Note: the PDK is modified. The flow below ran on IHP SG13G2 with a modified .lib file, in which the cells' delays, pin capacitances and power were randomly rescaled. The results are therefore not those of the original IHP SG13G2. The other PDK files (.lef, .gds, wire RC) are unchanged.

## src/rtl/fifo_uart_tx.sv

```systemverilog
// Serialises bytes pulled from the 512x8 FIFO's 9-bit output word as 8N1/8N2 serial on tx.
// Runs in the FIFO output clock domain; fetch drives the FIFO output_clock_enable.
module fifo_uart_tx #(
   parameter int CLOCK_DIV = 104,
   parameter int STOP_BITS = 1
) (
   input  logic       clock,
   input  logic       reset,
   input  logic       enable,
   input  logic [8:0] data_in,
   output logic       fetch,
   output logic       tx,
   output logic       busy
);

   localparam int DIV_W = (CLOCK_DIV > 1) ? $clog2(CLOCK_DIV) : 1;
   localparam logic [DIV_W-1:0] DIV_LAST = DIV_W'(CLOCK_DIV - 1);
   localparam logic [2:0] STOP_LAST = 3'(STOP_BITS - 1);

   typedef enum logic [2:0] {IDLE, LOAD, START, DATA, STOP} state_t;

   state_t           state, next_state;
   logic [DIV_W-1:0] divider, next_divider;
   logic [2:0]       bit_index, next_bit_index;
   logic [7:0]       shift, next_shift;
   logic             next_fetch, next_tx, next_busy;
   logic             div_done;

   assign div_done = (divider == DIV_LAST);

   always_ff @(posedge clock or negedge reset) begin
      if (!reset) begin
         state     <= IDLE;
         divider   <= '0;
         bit_index <= '0;
         shift     <= '0;
         fetch     <= 1'b0;
         tx        <= 1'b1;
         busy      <= 1'b0;
      end else begin
         state     <= next_state;
         divider   <= next_divider;
         bit_index <= next_bit_index;
         shift     <= next_shift;
         fetch     <= next_fetch;
         tx        <= next_tx;
         busy      <= next_busy;
      end
   end

   // fetch is a flop, so the IDLE cycle that carries a fetch pulse was decided by enable
   // on the edge entering it; once a pulse is out the byte must be collected in LOAD.
   always_comb begin
      next_state     = state;
      next_divider   = divider;
      next_bit_index = bit_index;
      next_shift     = shift;
      next_fetch     = 1'b0;
      next_tx        = tx;
      next_busy      = busy;
      case (state)
         IDLE: begin
            if (fetch) next_state = LOAD;
            else       next_fetch = enable;
         end
         LOAD: begin
            if (data_in[8]) begin
               next_state = IDLE;
               next_fetch = enable;
            end else begin
               next_shift   = data_in[7:0];
               next_tx      = 1'b0;
               next_busy    = 1'b1;
               next_divider = '0;
               next_state   = START;
            end
         end
         START: begin
            next_divider = divider + DIV_W'(1);
            if (div_done) begin
               next_divider   = '0;
               next_tx        = shift[0];
               next_bit_index = '0;
               next_state     = DATA;
            end
         end
         DATA: begin
            next_divider = divider + DIV_W'(1);
            if (div_done) begin
               next_divider = '0;
               if (bit_index == 3'd7) begin
                  next_tx        = 1'b1;
                  next_bit_index = '0;
                  next_state     = STOP;
               end else begin
                  next_shift     = shift >> 1;
                  next_tx        = shift[1];
                  next_bit_index = bit_index + 3'd1;
               end
            end
         end
         STOP: begin
            // bit_index doubles as the stop-bit counter
            next_divider = divider + DIV_W'(1);
            if (div_done) begin
               next_divider = '0;
               if (bit_index == STOP_LAST) begin
                  next_busy      = 1'b0;
                  next_bit_index = '0;
                  next_fetch     = enable;
                  next_state     = IDLE;
               end else begin
                  next_bit_index = bit_index + 3'd1;
               end
            end
         end
         default: next_state = IDLE;
      endcase
   end

endmodule

```

## config.mk

```make
export PLATFORM = ihp-sg13g2
export DESIGN_NAME = fifo_uart_tx
export DESIGN_NICKNAME = d
export VERILOG_FILES = /design/src/rtl/fifo_uart_tx.sv
export SDC_FILE = /design/constraint.sdc
export NUM_CORES = 1
export LEC_CHECK = 0
export BUFFER_PORTS_ARGS = -buffer_cell sg13g2_buf_4
export CAP_MARGIN = 15
export CORE_UTILIZATION = 63
export CTS_CLUSTER_SIZE = 5
export DETAILED_ROUTE_END_ITERATION = 7
export GPL_TIMING_DRIVEN = 0
export LIB_FILES = /design/modified/sg13g2_stdcell_typ_1p20V_25C.lib
export PLACE_DENSITY = 0.86
export SETUP_SLACK_MARGIN = 0.5
export SLEW_MARGIN = 20
export SYNTH_ARGS = -nofsm -noshare
export SYNTH_HDL_FRONTEND = slang
export SYNTH_SLANG_ARGS = --single-unit
```

## constraint.sdc

```tcl
create_clock -name clock -period 2.35 [get_ports clock]
set_clock_uncertainty 0.15 [all_clocks]
set_input_delay 0.47 -clock clock [delete_from_list [all_inputs] [get_ports clock]]
set_output_delay 0.47 -clock clock [all_outputs]
set_load 0.01 [all_outputs]
```

## ihp-sg13g2_excerpts/config.mk

```make
# From ihp-sg13g2/config.mk (excerpt)
# The design's config.mk overrides what is set with ?=.
export DONT_USE_CELLS += \
sg13g2_lgcp_1 \
sg13g2_sighold \
sg13g2_slgcp_1 \
sg13g2_dfrbp_2
export CORE_MARGIN ?= 17.5
export PLACE_DENSITY ?= 0.65
export MIN_ROUTING_LAYER    ?= Metal2
export MAX_ROUTING_LAYER    ?= Metal5
```

## ihp-sg13g2_excerpts/tech.lef

```lef
# From ihp-sg13g2/lef/sg13g2_tech.lef (excerpt)
LAYER Metal2
  TYPE ROUTING ;
  DIRECTION VERTICAL ;
  PITCH 0.48 ;
  WIDTH 0.20 ;
END Metal2
LAYER Metal3
  TYPE ROUTING ;
  DIRECTION HORIZONTAL ;
  PITCH 0.42 ;
  WIDTH 0.20 ;
END Metal3
LAYER Metal4
  TYPE ROUTING ;
  DIRECTION VERTICAL ;
  PITCH 0.48 ;
  WIDTH 0.20 ;
END Metal4
LAYER Metal5
  TYPE ROUTING ;
  DIRECTION HORIZONTAL ;
  PITCH 0.42 ;
  WIDTH 0.20 ;
END Metal5
# From ihp-sg13g2/lef/sg13g2_stdcell.lef (excerpt)
SITE CoreSite
  CLASS CORE ;
  SIZE 0.48 BY 3.78 ;
END CoreSite
```

## ihp-sg13g2_excerpts/setRC.tcl

```tcl
# From ihp-sg13g2/setRC.tcl (excerpt)
# kohm/um and pF/um, for estimates until the routed wires are extracted.
set_layer_rc -layer Metal2 -resistance 2.53519E-03 -capacitance 1.69121E-04
set_layer_rc -layer Metal3 -resistance 1.54329E-03 -capacitance 1.82832E-04
set_layer_rc -layer Metal4 -resistance 6.31424E-04 -capacitance 1.66454E-04
set_layer_rc -layer Metal5 -resistance 6.84051E-04 -capacitance 8.57431E-05
set_wire_rc -signal -resistance 2.07259E-03 -capacitance 1.73072E-04
set_wire_rc -clock -resistance 2.48603E-03 -capacitance 1.44812E-04
```

## ihp-sg13g2_excerpts/modified/cells.lib

```liberty
/* Modified .lib (not the original IHP SG13G2 values) */
/* Excerpt of the modified library that the flow read. Cells: for some kinds of gate, the type with
   the most total area after synthesis of the first run. It also covers part of the worst setup path
   after layout of the first run. Delay tables are given for some arcs of that path, cut to the rows
   and columns near its slews and loads. Of an arc's conditions, only those that set its delay on
   the path are kept. Further tables are examples, with their first few index points only.
   Everything else is left out. */
/* /design/modified/sg13g2_stdcell_typ_1p20V_25C.lib (modified) */
library (sg13g2_stdcell_typ_1p20V_25C) {
  delay_model : table_lookup;
  capacitive_load_unit (1,pf);
  leakage_power_unit : "1pW";
  time_unit : "1ns";
  voltage_unit : "1V";
  input_threshold_pct_fall : 50;
  input_threshold_pct_rise : 50;
  nom_voltage : 1.2;
  output_threshold_pct_fall : 50;
  output_threshold_pct_rise : 50;
  slew_lower_threshold_pct_fall : 20;
  slew_lower_threshold_pct_rise : 20;
  slew_upper_threshold_pct_fall : 80;
  slew_upper_threshold_pct_rise : 80;
  power_lut_template (POWER_7x7ds1) {
    variable_1 : input_transition_time;
    variable_2 : total_output_net_capacitance;
  }
  lu_table_template (TIMING_DELAY_7x7ds1) {
    variable_1 : input_net_transition;
    variable_2 : total_output_net_capacitance;
  }
  power_lut_template (passive_POWER_7x1ds1) {
    variable_1 : input_transition_time;
  }
  cell (sg13g2_a221oi_1) {
    area : 14.5152;
    cell_leakage_power : 138.913;
    pin (Y) {
      direction : "output";
      function : "!((A1*A2)+(B1*B2)+C1)";
    }
    pin (A1) {
      direction : "input";
      capacitance : 0.00302588;
      rise_capacitance : 0.00300008;
      fall_capacitance : 0.00305169;
    }
    pin (A2) {
      direction : "input";
      capacitance : 0.00306252;
      rise_capacitance : 0.00311178;
      fall_capacitance : 0.00301327;
    }
    pin (B1) {
      direction : "input";
      capacitance : 0.00298302;
      rise_capacitance : 0.00297453;
      fall_capacitance : 0.00299151;
    }
    pin (B2) {
      direction : "input";
      capacitance : 0.003081;
      rise_capacitance : 0.00314695;
      fall_capacitance : 0.00301506;
    }
    pin (C1) {
      direction : "input";
      capacitance : 0.00291302;
      rise_capacitance : 0.00299204;
      fall_capacitance : 0.002834;
    }
  }
  cell (sg13g2_a22oi_1) {
    area : 10.8486;
    pin (Y) {
      direction : "output";
      function : "!((A1*A2)+(B1*B2))";
      timing () {
        related_pin : "A1";
        timing_sense : negative_unate;
        timing_type : combinational;
        when : "(A2 * B1)";
        cell_rise (TIMING_DELAY_7x7ds1) {
          index_1 ("0.0186, 0.0966, 0.174");
          index_2 ("0.001, 0.0234");
          values ( \
            "0.0643496, 0.220804", \
            "0.0976133, 0.260439", \
            "0.117394, 0.293429" \
          );
        }
      }
    }
    pin (A1) {
      direction : "input";
      capacitance : 0.00316568;
      rise_capacitance : 0.00314218;
      fall_capacitance : 0.00318918;
    }
    pin (A2) {
      direction : "input";
      capacitance : 0.0031576;
      rise_capacitance : 0.00321;
      fall_capacitance : 0.00310522;
    }
    pin (B1) {
      direction : "input";
      capacitance : 0.00309863;
      rise_capacitance : 0.00323855;
      fall_capacitance : 0.00295871;
    }
    pin (B2) {
      direction : "input";
      capacitance : 0.0030757;
      rise_capacitance : 0.00314037;
      fall_capacitance : 0.00301104;
    }
  }
  cell (sg13g2_and2_1) {
    area : 9.072;
    cell_leakage_power : 123.849;
    pin (X) {
      direction : "output";
      function : "(A*B)";
      timing () {
        related_pin : "A";
        timing_sense : positive_unate;
        timing_type : combinational;
        cell_rise (TIMING_DELAY_7x7ds1) {
          index_1 ("0.0186, 0.0966, 0.174");
          index_2 ("0.001, 0.0234, 0.039");
          values ( \
            "0.0603307, 0.122925, 0.162694", \
            "0.0896234, 0.153103, 0.192804", \
            "0.108846, 0.173077, 0.212984" \
          );
        }
      }
    }
    pin (A) {
      direction : "input";
      capacitance : 0.00223745;
      rise_capacitance : 0.00223905;
      fall_capacitance : 0.00223585;
    }
    pin (B) {
      direction : "input";
      capacitance : 0.00223179;
      rise_capacitance : 0.00227876;
      fall_capacitance : 0.00218481;
    }
  }
  cell (sg13g2_buf_4) {
    area : 14.5152;
    cell_leakage_power : 502.657;
    pin (X) {
      direction : "output";
      function : "A";
      timing () {
        related_pin : "A";
        timing_sense : positive_unate;
        timing_type : combinational;
        cell_rise (TIMING_DELAY_7x7ds1) {
          index_1 ("0.0966, 0.174");
          index_2 ("0.001, 0.0936");
          values ( \
            "0.0979289, 0.164738", \
            "0.1236, 0.192561" \
          );
        }
      }
    }
    pin (A) {
      direction : "input";
      capacitance : 0.00322087;
      rise_capacitance : 0.0033575;
      fall_capacitance : 0.00308425;
    }
  }
  cell (sg13g2_dfrbpq_1) {
    area : 48.9888;
    cell_leakage_power : 581.988;
    pin (Q) {
      direction : "output";
      function : "IQ";
      timing () {
        related_pin : "CLK";
        timing_sense : non_unate;
        timing_type : rising_edge;
        cell_fall (TIMING_DELAY_7x7ds1) {
          index_1 ("0.0186, 0.0966");
          index_2 ("0.0234, 0.039, 0.0648");
          values ( \
            "0.294856, 0.343661, 0.424211", \
            "0.348063, 0.39706, 0.477568" \
          );
        }
      }
    }
    pin (CLK) {
      direction : "input";
      capacitance : 0.0026035;
      rise_capacitance : 0.00279119;
      fall_capacitance : 0.00238453;
      internal_power () {
        rise_power (passive_POWER_7x1ds1) {
          index_1 ("0.0186, 0.0966, 0.174");
          values ( \
            "0.0194424, 0.0187625, 0.0188089" \
          );
        }
      }
    }
    pin (D) {
      direction : "input";
      capacitance : 0.00133444;
      rise_capacitance : 0.00132496;
      fall_capacitance : 0.00134394;
    }
    pin (RESET_B) {
      direction : "input";
      capacitance : 0.00478146;
      rise_capacitance : 0.00479079;
      fall_capacitance : 0.00477368;
    }
    ff (IQ,IQN) {
      clear : "RESET_B'";
      clocked_on : "CLK";
      next_state : "D";
    }
  }
  cell (sg13g2_inv_1) {
    area : 5.4432;
    cell_leakage_power : 81.2741;
    pin (Y) {
      direction : "output";
      function : "!(A)";
      timing () {
        related_pin : "A";
        timing_sense : negative_unate;
        timing_type : combinational;
        cell_rise (TIMING_DELAY_7x7ds1) {
          index_1 ("0.0186, 0.0966");
          index_2 ("0.001, 0.0234, 0.039");
          values ( \
            "0.0228268, 0.0942356, 0.142232", \
            "0.0442151, 0.141391, 0.1913" \
          );
        }
      }
    }
    pin (A) {
      direction : "input";
      capacitance : 0.00240866;
      rise_capacitance : 0.00245213;
      fall_capacitance : 0.0023652;
    }
  }
  cell (sg13g2_mux2_1) {
    area : 18.144;
    cell_leakage_power : 310.387;
    pin (X) {
      direction : "output";
      function : "(!S*A0)+(S*A1)";
      timing () {
        related_pin : "S";
        timing_sense : negative_unate;
        timing_type : combinational;
        when : "(A0 * !A1)";
        cell_fall (TIMING_DELAY_7x7ds1) {
          index_1 ("0.0186, 0.0966");
          index_2 ("0.001, 0.0234");
          values ( \
            "0.112272, 0.165794", \
            "0.139314, 0.192778" \
          );
        }
      }
      internal_power () {
        related_pin : "S";
        rise_power (POWER_7x7ds1) {
          index_1 ("0.0186, 0.0966");
          index_2 ("0.001, 0.0234, 0.039");
          values ( \
            "0.0151582, 0.0157938, 0.0158397", \
            "0.0150057, 0.015609, 0.0157066" \
          );
        }
      }
    }
    pin (A0) {
      direction : "input";
      capacitance : 0.00258591;
      rise_capacitance : 0.0026254;
      fall_capacitance : 0.00254641;
    }
    pin (A1) {
      direction : "input";
      capacitance : 0.00268269;
      rise_capacitance : 0.00272202;
      fall_capacitance : 0.00264336;
    }
    pin (S) {
      direction : "input";
      capacitance : 0.00469679;
      rise_capacitance : 0.00473983;
      fall_capacitance : 0.00465375;
    }
  }
  cell (sg13g2_nand3_1) {
    area : 9.072;
    cell_leakage_power : 72.3634;
    pin (Y) {
      direction : "output";
      function : "!(A*B*C)";
    }
    pin (A) {
      direction : "input";
      capacitance : 0.00296616;
      rise_capacitance : 0.00300321;
      fall_capacitance : 0.00292911;
    }
    pin (B) {
      direction : "input";
      capacitance : 0.00309977;
      rise_capacitance : 0.00320836;
      fall_capacitance : 0.00299119;
    }
    pin (C) {
      direction : "input";
      capacitance : 0.00306855;
      rise_capacitance : 0.00319326;
      fall_capacitance : 0.00294383;
    }
  }
  cell (sg13g2_nand3b_1) {
    area : 12.7008;
    pin (Y) {
      direction : "output";
      function : "!(!A_N*B*C)";
      timing () {
        related_pin : "A_N";
        timing_sense : positive_unate;
        timing_type : combinational;
        cell_fall (TIMING_DELAY_7x7ds1) {
          index_1 ("0.0966, 0.174, 0.3294");
          index_2 ("0.001, 0.0234, 0.039");
          values ( \
            "0.121711, 0.27757, 0.383324", \
            "0.143659, 0.299601, 0.405568", \
            "0.175196, 0.330951, 0.436868" \
          );
        }
      }
    }
    pin (A_N) {
      direction : "input";
      capacitance : 0.00228924;
      rise_capacitance : 0.0023201;
      fall_capacitance : 0.00225837;
    }
    pin (B) {
      direction : "input";
      capacitance : 0.00306228;
      rise_capacitance : 0.00317115;
      fall_capacitance : 0.0029534;
    }
    pin (C) {
      direction : "input";
      capacitance : 0.00307954;
      rise_capacitance : 0.00320448;
      fall_capacitance : 0.00295459;
    }
  }
  cell (sg13g2_nor2b_1) {
    area : 9.072;
    cell_leakage_power : 135.468;
    pin (Y) {
      direction : "output";
      function : "!(A+!B_N)";
      timing () {
        related_pin : "A";
        timing_sense : negative_unate;
        timing_type : combinational;
        cell_rise (TIMING_DELAY_7x7ds1) {
          index_1 ("0.0186, 0.0966, 0.174");
          index_2 ("0.001, 0.0234, 0.039");
          values ( \
            "0.0367349, 0.174812, 0.268586", \
            "0.0605843, 0.211494, 0.305389", \
            "0.073441, 0.246274, 0.341649" \
          );
        }
      }
    }
    pin (A) {
      direction : "input";
      capacitance : 0.00248496;
      rise_capacitance : 0.00254777;
      fall_capacitance : 0.00242214;
    }
    pin (B_N) {
      direction : "input";
      capacitance : 0.00192604;
      rise_capacitance : 0.00195171;
      fall_capacitance : 0.00190038;
    }
  }
  cell (sg13g2_o21ai_1) {
    area : 9.072;
    cell_leakage_power : 205.157;
    pin (Y) {
      direction : "output";
      function : "!((A1+A2)*B1)";
      timing () {
        related_pin : "A1";
        timing_sense : negative_unate;
        timing_type : combinational;
        cell_rise (TIMING_DELAY_7x7ds1) {
          index_1 ("0.0186, 0.0966");
          index_2 ("0.001, 0.0234, 0.039");
          values ( \
            "0.0655047, 0.219154, 0.324364", \
            "0.0934413, 0.250911, 0.356399" \
          );
        }
      }
      internal_power () {
        related_pin : "B1";
        rise_power (POWER_7x7ds1) {
          index_1 ("0.0186, 0.0966, 0.174");
          index_2 ("0.001, 0.0234");
          values ( \
            "0.00193328, 0.00251954", \
            "0.0017582, 0.0022501", \
            "0.00192746, 0.00208497" \
          );
        }
      }
    }
    pin (A1) {
      direction : "input";
      capacitance : 0.00246123;
      rise_capacitance : 0.00252885;
      fall_capacitance : 0.00239361;
    }
    pin (A2) {
      direction : "input";
      capacitance : 0.00243864;
      rise_capacitance : 0.0025751;
      fall_capacitance : 0.00230217;
    }
    pin (B1) {
      direction : "input";
      capacitance : 0.00234303;
      rise_capacitance : 0.00240872;
      fall_capacitance : 0.00227734;
    }
  }
  cell (sg13g2_or4_1) {
    area : 14.5152;
    cell_leakage_power : 106.734;
    pin (X) {
      direction : "output";
      function : "(A+B+C+D)";
      timing () {
        related_pin : "A";
        timing_sense : positive_unate;
        timing_type : combinational;
        cell_rise (TIMING_DELAY_7x7ds1) {
          index_1 ("0.0186, 0.0966");
          index_2 ("0.001, 0.0234, 0.039");
          values ( \
            "0.062146, 0.126216, 0.166866", \
            "0.10178, 0.165709, 0.206373" \
          );
        }
      }
    }
    pin (A) {
      direction : "input";
      capacitance : 0.00194089;
      rise_capacitance : 0.00195076;
      fall_capacitance : 0.00193101;
    }
    pin (B) {
      direction : "input";
      capacitance : 0.00187286;
      rise_capacitance : 0.00189919;
      fall_capacitance : 0.00184654;
    }
    pin (C) {
      direction : "input";
      capacitance : 0.00184829;
      rise_capacitance : 0.00188653;
      fall_capacitance : 0.00181007;
    }
    pin (D) {
      direction : "input";
      capacitance : 0.00178672;
      rise_capacitance : 0.00186493;
      fall_capacitance : 0.00170851;
    }
  }
}
```

(results with the modified .lib)
* Word-level counts from Yosys, hierarchy flattened
Cells that the tools add are included.
W data, S select, Z words.
** Storage, ports and cells
- Register bits :: 24
- Input port bits :: 12
- Output and inout port bits :: 3
- Logic and storage cells :: 72
** Operators by class
- Add/subtract/negate cells :: 2
- Equal/unequal tests :: 14
- Mux-type cells :: 35
- Reductions and logical operators :: 14
** Operators with widths (number)
- $mux W3 :: 11
- $mux W8 :: 3
- $ne A2 B2 Y1 const B :: 8
- $pmux W8 S2 :: 1
- $reduce_and A4 Y1 :: 4
- $pmux W3 S5 :: 1
- $mux W7 :: 2
- $pmux W7 S2 :: 1
- $mux W1 :: 11
- $pmux W3 S3 :: 1
- $add A7 B1 Y7 const B :: 1
- $eq A7 B7 Y1 const B :: 1
- $eq A3 B2 Y1 const B :: 2
- $eq A3 B3 Y1 const B :: 2
- $logic_not A3 Y1 :: 2
- $pmux W1 S3 :: 2
- $reduce_and A6 Y1 :: 1
- $reduce_bool A2 Y1 :: 3
- $reduce_bool A3 Y1 :: 2
- $add A3 B1 Y3 const B :: 1
- $eq A3 B1 Y1 const B :: 1
- $reduce_or A3 Y1 :: 1
- $mux W2 :: 1
- $pmux W1 S2 :: 1
- $reduce_and A2 Y1 :: 1

* Longest topological paths before layout
Gate-level depths: netlist of the first run.
- Depth after elaboration :: 4
- Depth in mapped cells :: 6
- Mapped depth without buffers :: 4

* Worst setup path before layout of the first run
No wires, ideal clock.
- Path kind :: register -> register
- From :: register divider[4]
- To :: register shift[1]
- Arrival :: 1.016 ns
- Required time :: 2.031 ns
- Setup slack :: 1.015 ns
- Cell stages (with the launch flop) :: 7
- Clock period less this slack :: 1.335 ns
- Cell sequence :: dfrbpq_1 nand3b_1 nand3b_1 buf_4 a22oi_1 buf_4 mux2_1
** On the way
- Cells in the longest elaborated chain, start to end :: 3
** RTL lines
- from (decl) :: line 23 : logic [DIV_W-1:0] divider, next_divider;
- from (signal assigned) :: line 42 : divider <= next_divider;
- $eq A7 B7 Y1 :: line 29 : assign div_done = (divider == DIV_LAST);
- $ne A2 B2 Y1 (no source line)
- $reduce_and A4 Y1 (no source line)
- to (signal assigned) :: line 44 : shift <= next_shift;
- to (decl) :: line 25 : logic [7:0] shift, next_shift;
No other way between the ends.
A chain may end at the register's enable or synchronous reset.

* Worst setup path after layout of the first run
- From :: register divider[4]
- To :: register shift[5]
The elaborated chain is that of the path after synthesis.

* Cells and area after synthesis of the first run, for the excerpt's cell types
** Instances and area
- dfrbpq_1 :: number 24, total area 1175.7 um^2
- mux2_1 :: number 17, total area 308.4 um^2
- o21ai_1 :: number 19, total area 172.4 um^2
- nand3_1 :: number 9, total area 81.6 um^2
- nor2b_1 :: number 9, total area 81.6 um^2
- inv_1 :: number 12, total area 65.3 um^2
- nand3b_1 :: number 5, total area 63.5 um^2
- a221oi_1 :: number 4, total area 58.1 um^2
- buf_4 :: number 4, total area 58.1 um^2
- a22oi_1 :: number 5, total area 54.2 um^2
- and2_1 :: number 5, total area 45.4 um^2
- or4_1 :: number 2, total area 29.0 um^2
- other types (15) :: number 45, total area 428.2 um^2
- total :: number 160, total area 2621.6 um^2

* Worst setup path after layout of the first run, arc by arc
With extracted wires. A load is pins plus wire; the timer also models wire resistance, so a delay can differ from the table's value at that load.
** Start of the path
- Path kind :: register -> register
- Launch clock arrival :: 0.1696 ns
** Arc by arc
- dfrbpq_1 :: pins CLK -> Q, transitions rise -> fall, wire delay to the input 0.0000 ns, input slew 0.0618 ns, fanout 8, load capacitance 0.0315 pF, cell delay 0.3494 ns
- nand3b_1 :: pins A_N -> Y, transitions fall -> fall, wire delay to the input 0.0003 ns, input slew 0.1438 ns, fanout 3, load capacitance 0.0140 pF, cell delay 0.2258 ns
- nand3b_1 :: pins A_N -> Y, transitions fall -> fall, wire delay to the input 0.0002 ns, input slew 0.1608 ns, fanout 1, load capacitance 0.0043 pF, cell delay 0.1629 ns
- buf_4 :: pins A -> X, transitions fall -> fall, wire delay to the input 0.0000 ns, input slew 0.0736 ns, fanout 3, load capacitance 0.0169 pF, cell delay 0.0869 ns
- buf_1 :: pins A -> X, transitions fall -> fall, wire delay to the input 0.0002 ns, input slew 0.0252 ns, fanout 8, load capacitance 0.0360 pF, cell delay 0.1207 ns
- a22oi_1 :: pins A1 -> Y, transitions fall -> rise, wire delay to the input 0.0005 ns, input slew 0.1016 ns, fanout 1, load capacitance 0.0047 pF, cell delay 0.1258 ns
- buf_4 :: pins A -> X, transitions rise -> rise, wire delay to the input 0.0000 ns, input slew 0.0977 ns, fanout 8, load capacitance 0.0472 pF, cell delay 0.1314 ns
- mux2_1 :: pins S -> X, transitions rise -> fall, wire delay to the input 0.0005 ns, input slew 0.0552 ns, fanout 1, load capacitance 0.0062 pF, cell delay 0.1374 ns
** At the end point
- Arrival :: 1.5115 ns
- Required time :: 2.2095 ns
- Setup slack :: 0.6980 ns

(results with the modified .lib)
==> results of run 1 <==
[critical path, stage by stage (launching register included)]
cell and delay, ps:
dfrbpq_1 350, nand3b_1 230, nand3b_1 160, buf_4 90, buf_1 120, a22oi_1 130, buf_4 130, mux2_1 140
[worst min-delay path by stage]
stage,start,endpoint,slack [ps],cells after the start
after floorplan,shift[7],shift[7],200,2
after global placement,shift[5],shift[5],220,1
after detailed placement,shift[3],shift[3],230,1
after CTS,shift[3],shift[3],250,1
after global routing,shift[3],shift[3],260,1
final,shift[3],shift[3],240,1
[flip-flops by register name, summed over array words and instances (netlist names)]
| name | flops |
|---|---|
| shift | 8 |
| divider | 7 |
| bit_index | 3 |
| state | 3 |
| busy | 1 |
| fetch | 1 |
| tx | 1 |
[layout by cell type, fill, tap and decap left out]
| cell | instances |
|---|---|
| buf_4 | 18 |
| a22oi_1 | 5 |
| nor3_2 | 1 |
| nand3b_1 | 5 |
| inv_1 | 12 |
| nor2b_1 | 9 |
| nand2b_1 | 5 |
| nor2_1 | 7 |
| mux2_1 | 17 |
| buf_2 | 5 |
| a21oi_1 | 6 |
| nor4_1 | 1 |
| and3_2 | 1 |
| nand4_1 | 4 |
| nor3_1 | 1 |
| buf_1 | 14 |
| dfrbpq_1 | 24 |
| nand2_1 | 6 |
| or2_1 | 2 |
| nand2_2 | 1 |
| o21ai_1 | 19 |
| or4_1 | 2 |
| and2_1 | 5 |
| and4_1 | 1 |
| a21o_1 | 4 |
| or3_1 | 2 |
| a221oi_1 | 4 |
| nand3_1 | 9 |
[power by group through the flow]
stage	combinational [uW]	sequential [uW]	clock (uW)
finish	573	1440	139
global placement	533	1440	0
detailed placement	561	1460	0
global route	609	1450	155
floorplan	455	1420	0
CTS	569	1440	142
[cell type report]
type | instances | area [um^2]
clock buffers | 5 | 45.4
multi-input cells | 117 | 1300
plain buffers | 7 | 79.8
fillers | 168 | 911
flip-flops and latches | 24 | 1180
repair buffers | 25 | 283
inverters | 12 | 65.3
[cell usage after synthesis]
cell type / number
a22oi_1: 5
nand2_2: 1
buf_1: 3
a21oi_1: 6
a21o_1: 4
nor3_2: 1
nand2b_1: 5
buf_4: 4
dfrbpq_1: 24
inv_1: 12
nor4_1: 1
nand4_1: 4
or3_1: 2
and4_1: 1
or4_1: 2
and3_2: 1
o21ai_1: 19
nand3_1: 9
nor3_1: 1
nor2b_1: 9
or2_1: 2
and2_1: 5
mux2_1: 17
nand3b_1: 5
nor2_1: 7
a221oi_1: 4
nand2_1: 6
[cells by family (layout without fill, tap and decap cells)]
kind of cell | count (synthesis) | in the layout
flops | 24 | 24
buf+inv | 19 | 49
simple gates | 62 | 62
compound gates | 38 | 38
mux | 17 | 17
[through the flow]
stage / hold slack, ps / setup slack, ps
final: 243 / 698
after global routing: 263 / 633
after CTS: 246 / 722
after detailed placement: 226 / 750
after global placement: 219 / 905
after floorplan: 205 / 1020
[metal layers]
metal / GRT usage [%] / wire, um
Metal5: 0 / 0
Metal4: 0 / 174
Metal3: 10.9 / 2010
Metal2: 18.2 / 2410
==> qor.yml, run 1 <==
pin_count: 15
io_buffers: 14
power_density_mw_per_mm2: 728
power_frac_comb_pct: 26.7
synth-compound-area-share_pct: 14.9
ctsHoldBuffers: 0
synth_cells: 160
setup_viol: 0
place_area_mm2: 0.00290
cts_tree: "built"
synthXorXnorAreaFrac_pct: 0
start_util_pct: 67.9
rr_endpoint: "shift[5]"
min_period_ps: 1650
max_freq_ghz: 0.605
routed_wl_um: 4590
die_area_mm2: 0.00990
drive_gt1_share_pct: 13.7
clk_pin_slew_ps: 60
grt_usage_pct: 7.04
synth_warnings: 1
yosys.area_share.simple_pct: 23.0
die_h_um: 99.5
start_kind: "register"
syn_area_mm2: 0.00262
critPathMaxFanout: 8
wire_per_inst_um: 24.1
synth_comb_area_leader: "simple AND/OR/NAND/NOR gates"
grt_overflow: 0
final_util_pct: 76.4
swShare_pct: 16.3
yosys.area.top_type: "dfrbpq_1"
irDropWorstVdd_mv: 9.59
clkSinkCount: 24
crit_start: "divider[4]"
drtAntennaViolNets: 0
grt_pass1_vias: 1233
r2r_setup_slack_ps: 700
core_mm2: 0.00386
hpwl_um: 3600
cp.arrival_ps: 1510
via_count: 1282
worst_pin_slew_ps: 300
endpoint: "shift[5]"
drt_iter0_markers: 104
cts_buffer_depth: 2
hold_viol: 0
grt_max_degree: 9
fin_tns_setup_ps: 0
viasPerCell: 6.75
area_delta_synth_final_pct: 12.5
yosysSeqAreaShare_pct: 44.8
taps: 0
slew_violations: 0
cts_made_buffers: 5
firstDrtPassIters: 4
slew_headroom_pct: 88.0
power_uw: 2150
cp-end-kind: "register"
drc_errors: 0
reg2regPathDepth: 7
stdcell_area_mm2: 0.00295
reg2reg_from: "divider[4]"
cp.required_ps: 2210
cts_root_buffer: "buf_2"
leakage_uw: 0.111
pwr-share-clk_pct: 6.5
synth-seq-cells: 24
synthMuxAreaShare_pct: 11.8
synth_area_leaders: "dfrbpq_1, mux2_1, o21ai_1, nand3_1, nor2b_1"
dp_cells: 185
drv_fanout: 0
post-cts-setup-buffers: 0
synth.avg_cell_area_um2: 16.4
num_rows: 16
p_int_uw: 1800
nets: 204
rsz0062_at_grt: "no"
power.switching_uw: 350
crit_type: "reg -> reg"
synth_cell_types: 27
max_cap_viol_count: 0
clock_latency_ps: 170
finalCritPeriodShare_pct: 70.3
hp-class: "reg -> reg"
fp.dieW_um: 99.5
stdcell_count: 190
place_congestion: 0.450
status: "completed"
synth_top_area_share_pct: 44.8
htreeDepth: 2
synth_nets: 172
p_seq_share_pct: 66.9
antenna_cells: 0
grt_first_pass_wirelength_um: 7460
grt_antenna_before_repair: 0
postCtsResizedCells: 0
(Power assumes the default switching activity.)
==> run 2: changes to the inputs <==
- CORE_UTILIZATION: 63 -> 53
- PLACE_DENSITY: 0.86 -> 0.77
- clock period: 2.35 -> 1.45 ns (I/O delays scaled with it)
(results with the modified .lib)
==> qor.yml, run 2 (synthesized netlist as in run 1, its figures left out) <==
finalCritPeriodShare_pct: 99.3
slew_headroom_pct: 91.9
cts_made_buffers: 5
drive_gt1_share_pct: 31.3
grt_usage_pct: 8.09
critPathMaxFanout: 8
viasPerCell: 6.43
slew_violations: 0
top_register: "shift"
power_frac_comb_pct: 32.8
via_count: 1562
hpwl_um: 3690
drtAntennaViolNets: 0
cp.arrival_ps: 1290
layout_commonest_cell: "buf_1"
multi_input_comb_area_mm2: 0.00137
taps: 0
fill_cells: 161
num_rows: 18
use_metal3_pct: 10.9
routed_wl_um: 6580
p_seq_share_pct: 57.9
core_mm2: 0.00474
cts_tree: "built"
place_congestion: 0.451
grt_pass1_vias: 1503
stdcell_count: 243
most-common-layout-cells: "buf_1, buf_4, o21ai_1"
clock_latency_ps: 170
cp-end-kind: "register"
gr-max-usage-layer: "Metal2"
drt_iter0_markers: 207
drc_errors: 0
largest_reg_flops: 8
clk_pin_slew_ps: 40
die_h_um: 105
drv_fanout: 0
hp-class: "in -> reg"
seqCellArea_mm2: 0.00119
path_cells: "buf_2, nor2b_2, nand2_2, a22oi_1, buf_4, mux2_1"
swShare_pct: 17.3
power_density_mw_per_mm2: 1070
hold_viol: 0
irDropWorstVdd_mv: 10.2
max_freq_ghz: 0.695
power.switching_uw: 697
slowest_delay_ps: 270
metal2_usage_pct: 22.4
final_util_pct: 79.6
pin_count: 15
p_int_uw: 3330
pwr-share-clk_pct: 9.2
nets: 254
status: "completed"
max_cap_viol_count: 0
setup_viol: 0
worst_pin_slew_ps: 203
grt_overflow: 0
io_buffers: 14
dp_cells: 185
firstDrtPassIters: 4
htreeDepth: 2
grtUsagemetal4_pct: 0.622
hold_slack_ps: 141
wire_per_inst_um: 27.1
clkSinkCount: 24
antenna_cells: 0
start_kind: "register"
power_uw: 4030
die_area_mm2: 0.0111
fin_tns_setup_ps: 0
cp.required_ps: 1300
slowest_stage: "dfrbpq_2"
cts_root_buffer: "buf_4"
rsz0062_at_grt: "yes"
fp.dieW_um: 105
grt_antenna_before_repair: 0
min_period_ps: 1440
grt_first_pass_wirelength_um: 9660
ctsHoldBuffers: 0
crit_type: "reg -> reg"
grt_max_degree: 9
leakage_uw: 0.153
cts_buffer_depth: 2
start_util_pct: 55.4
reg_top3: "shift: 8 flops, divider: 7 flops"
area_delta_synth_final_pct: 43.8
## run 2: cell types whose count changed in the layout (fill, tap and decap cells not counted), moves of 3 or more
cell	previous run	this run
buf_1	14	43
dfrbpq_2	0	10
buf_8	0	9
a21oi_2	0	3
buf_4	18	21
buf_2	5	13
a21oi_1	6	3
dfrbpq_1	24	14
buf_16	0	4
nor2b_2	0	3
nor2b_1	9	6
## run 2: per-stage QoR
stage                     cell area, um^2  setup WS (ps)
after floorplan                      2700            145
after global placement               2900           47.3
after detailed placement             2980           -133
after CTS                            3610           47.9
after global routing                 3770          -69.4
final                                3770           10.7
## run 2: path summary, 6_finish.rpt
kind / start / endpoint / slack [ps] / cells past startpoint
worst max-delay path: state[0] / shift[3] / 10 / 6
worst min-delay path: enable / fetch / 140 / 3
worst max register to register: state[0] / shift[3] / 10 / 6
worst min register to register: shift[3] / shift[3] / 240 / 1
max in group asynchronous: reset / busy / 600 / 3
min in group asynchronous: reset / state[2] / 390 / 3
## run 2: repair_timing
action	in CTS	in global routing
endpoints found under the hold margin	0	0
setup endpoints to repair	27	27
resized for setup	33	17
setup buffers	40	10
pin swaps	13	11
cloned	0	0
## run 2: final cells by class
cell class	instances	share of cell area [%]
Multi-Input combinational cell	117	36.3
Sequential cell	24	31.7
Timing Repair Buffer	75	23.6
Buffer	7	3.80
Clock buffer	8	2.50
Inverter	12	2.12
## run 2: power by group through the flow
| stage | Sequential, uW | Clock (uW) | Combinational (uW) |
|---|---|---|---|
| 2_1_floorplan | 2330 | 0 | 749 |
| 3_3_place_gp | 2360 | 0 | 881 |
| 3_5_place_dp | 2370 | 0 | 933 |
| 4_1_cts | 2320 | 374 | 1160 |
| 5_1_grt | 2350 | 402 | 1410 |
| 6_report | 2330 | 372 | 1320 |
## run 2: critical path: cells and delay by family (launching register included)
kind	cells	cell delay, ps
AO/OA/AOI/OAI	1	150
AND/OR/NAND/NOR	2	320
multiplexers	1	130
buffers and inverters	2	250
flip-flops	1	270
## run 2: layer usage
layer / wire length [um] / vias to the layer above / part of all wire, %
Metal1: - / 756 / -
Metal2: 3140 / 702 / 48
Metal3: 2730 / 104 / 41
Metal4: 714 / 0 / 11
Metal5: 0 / - / 0
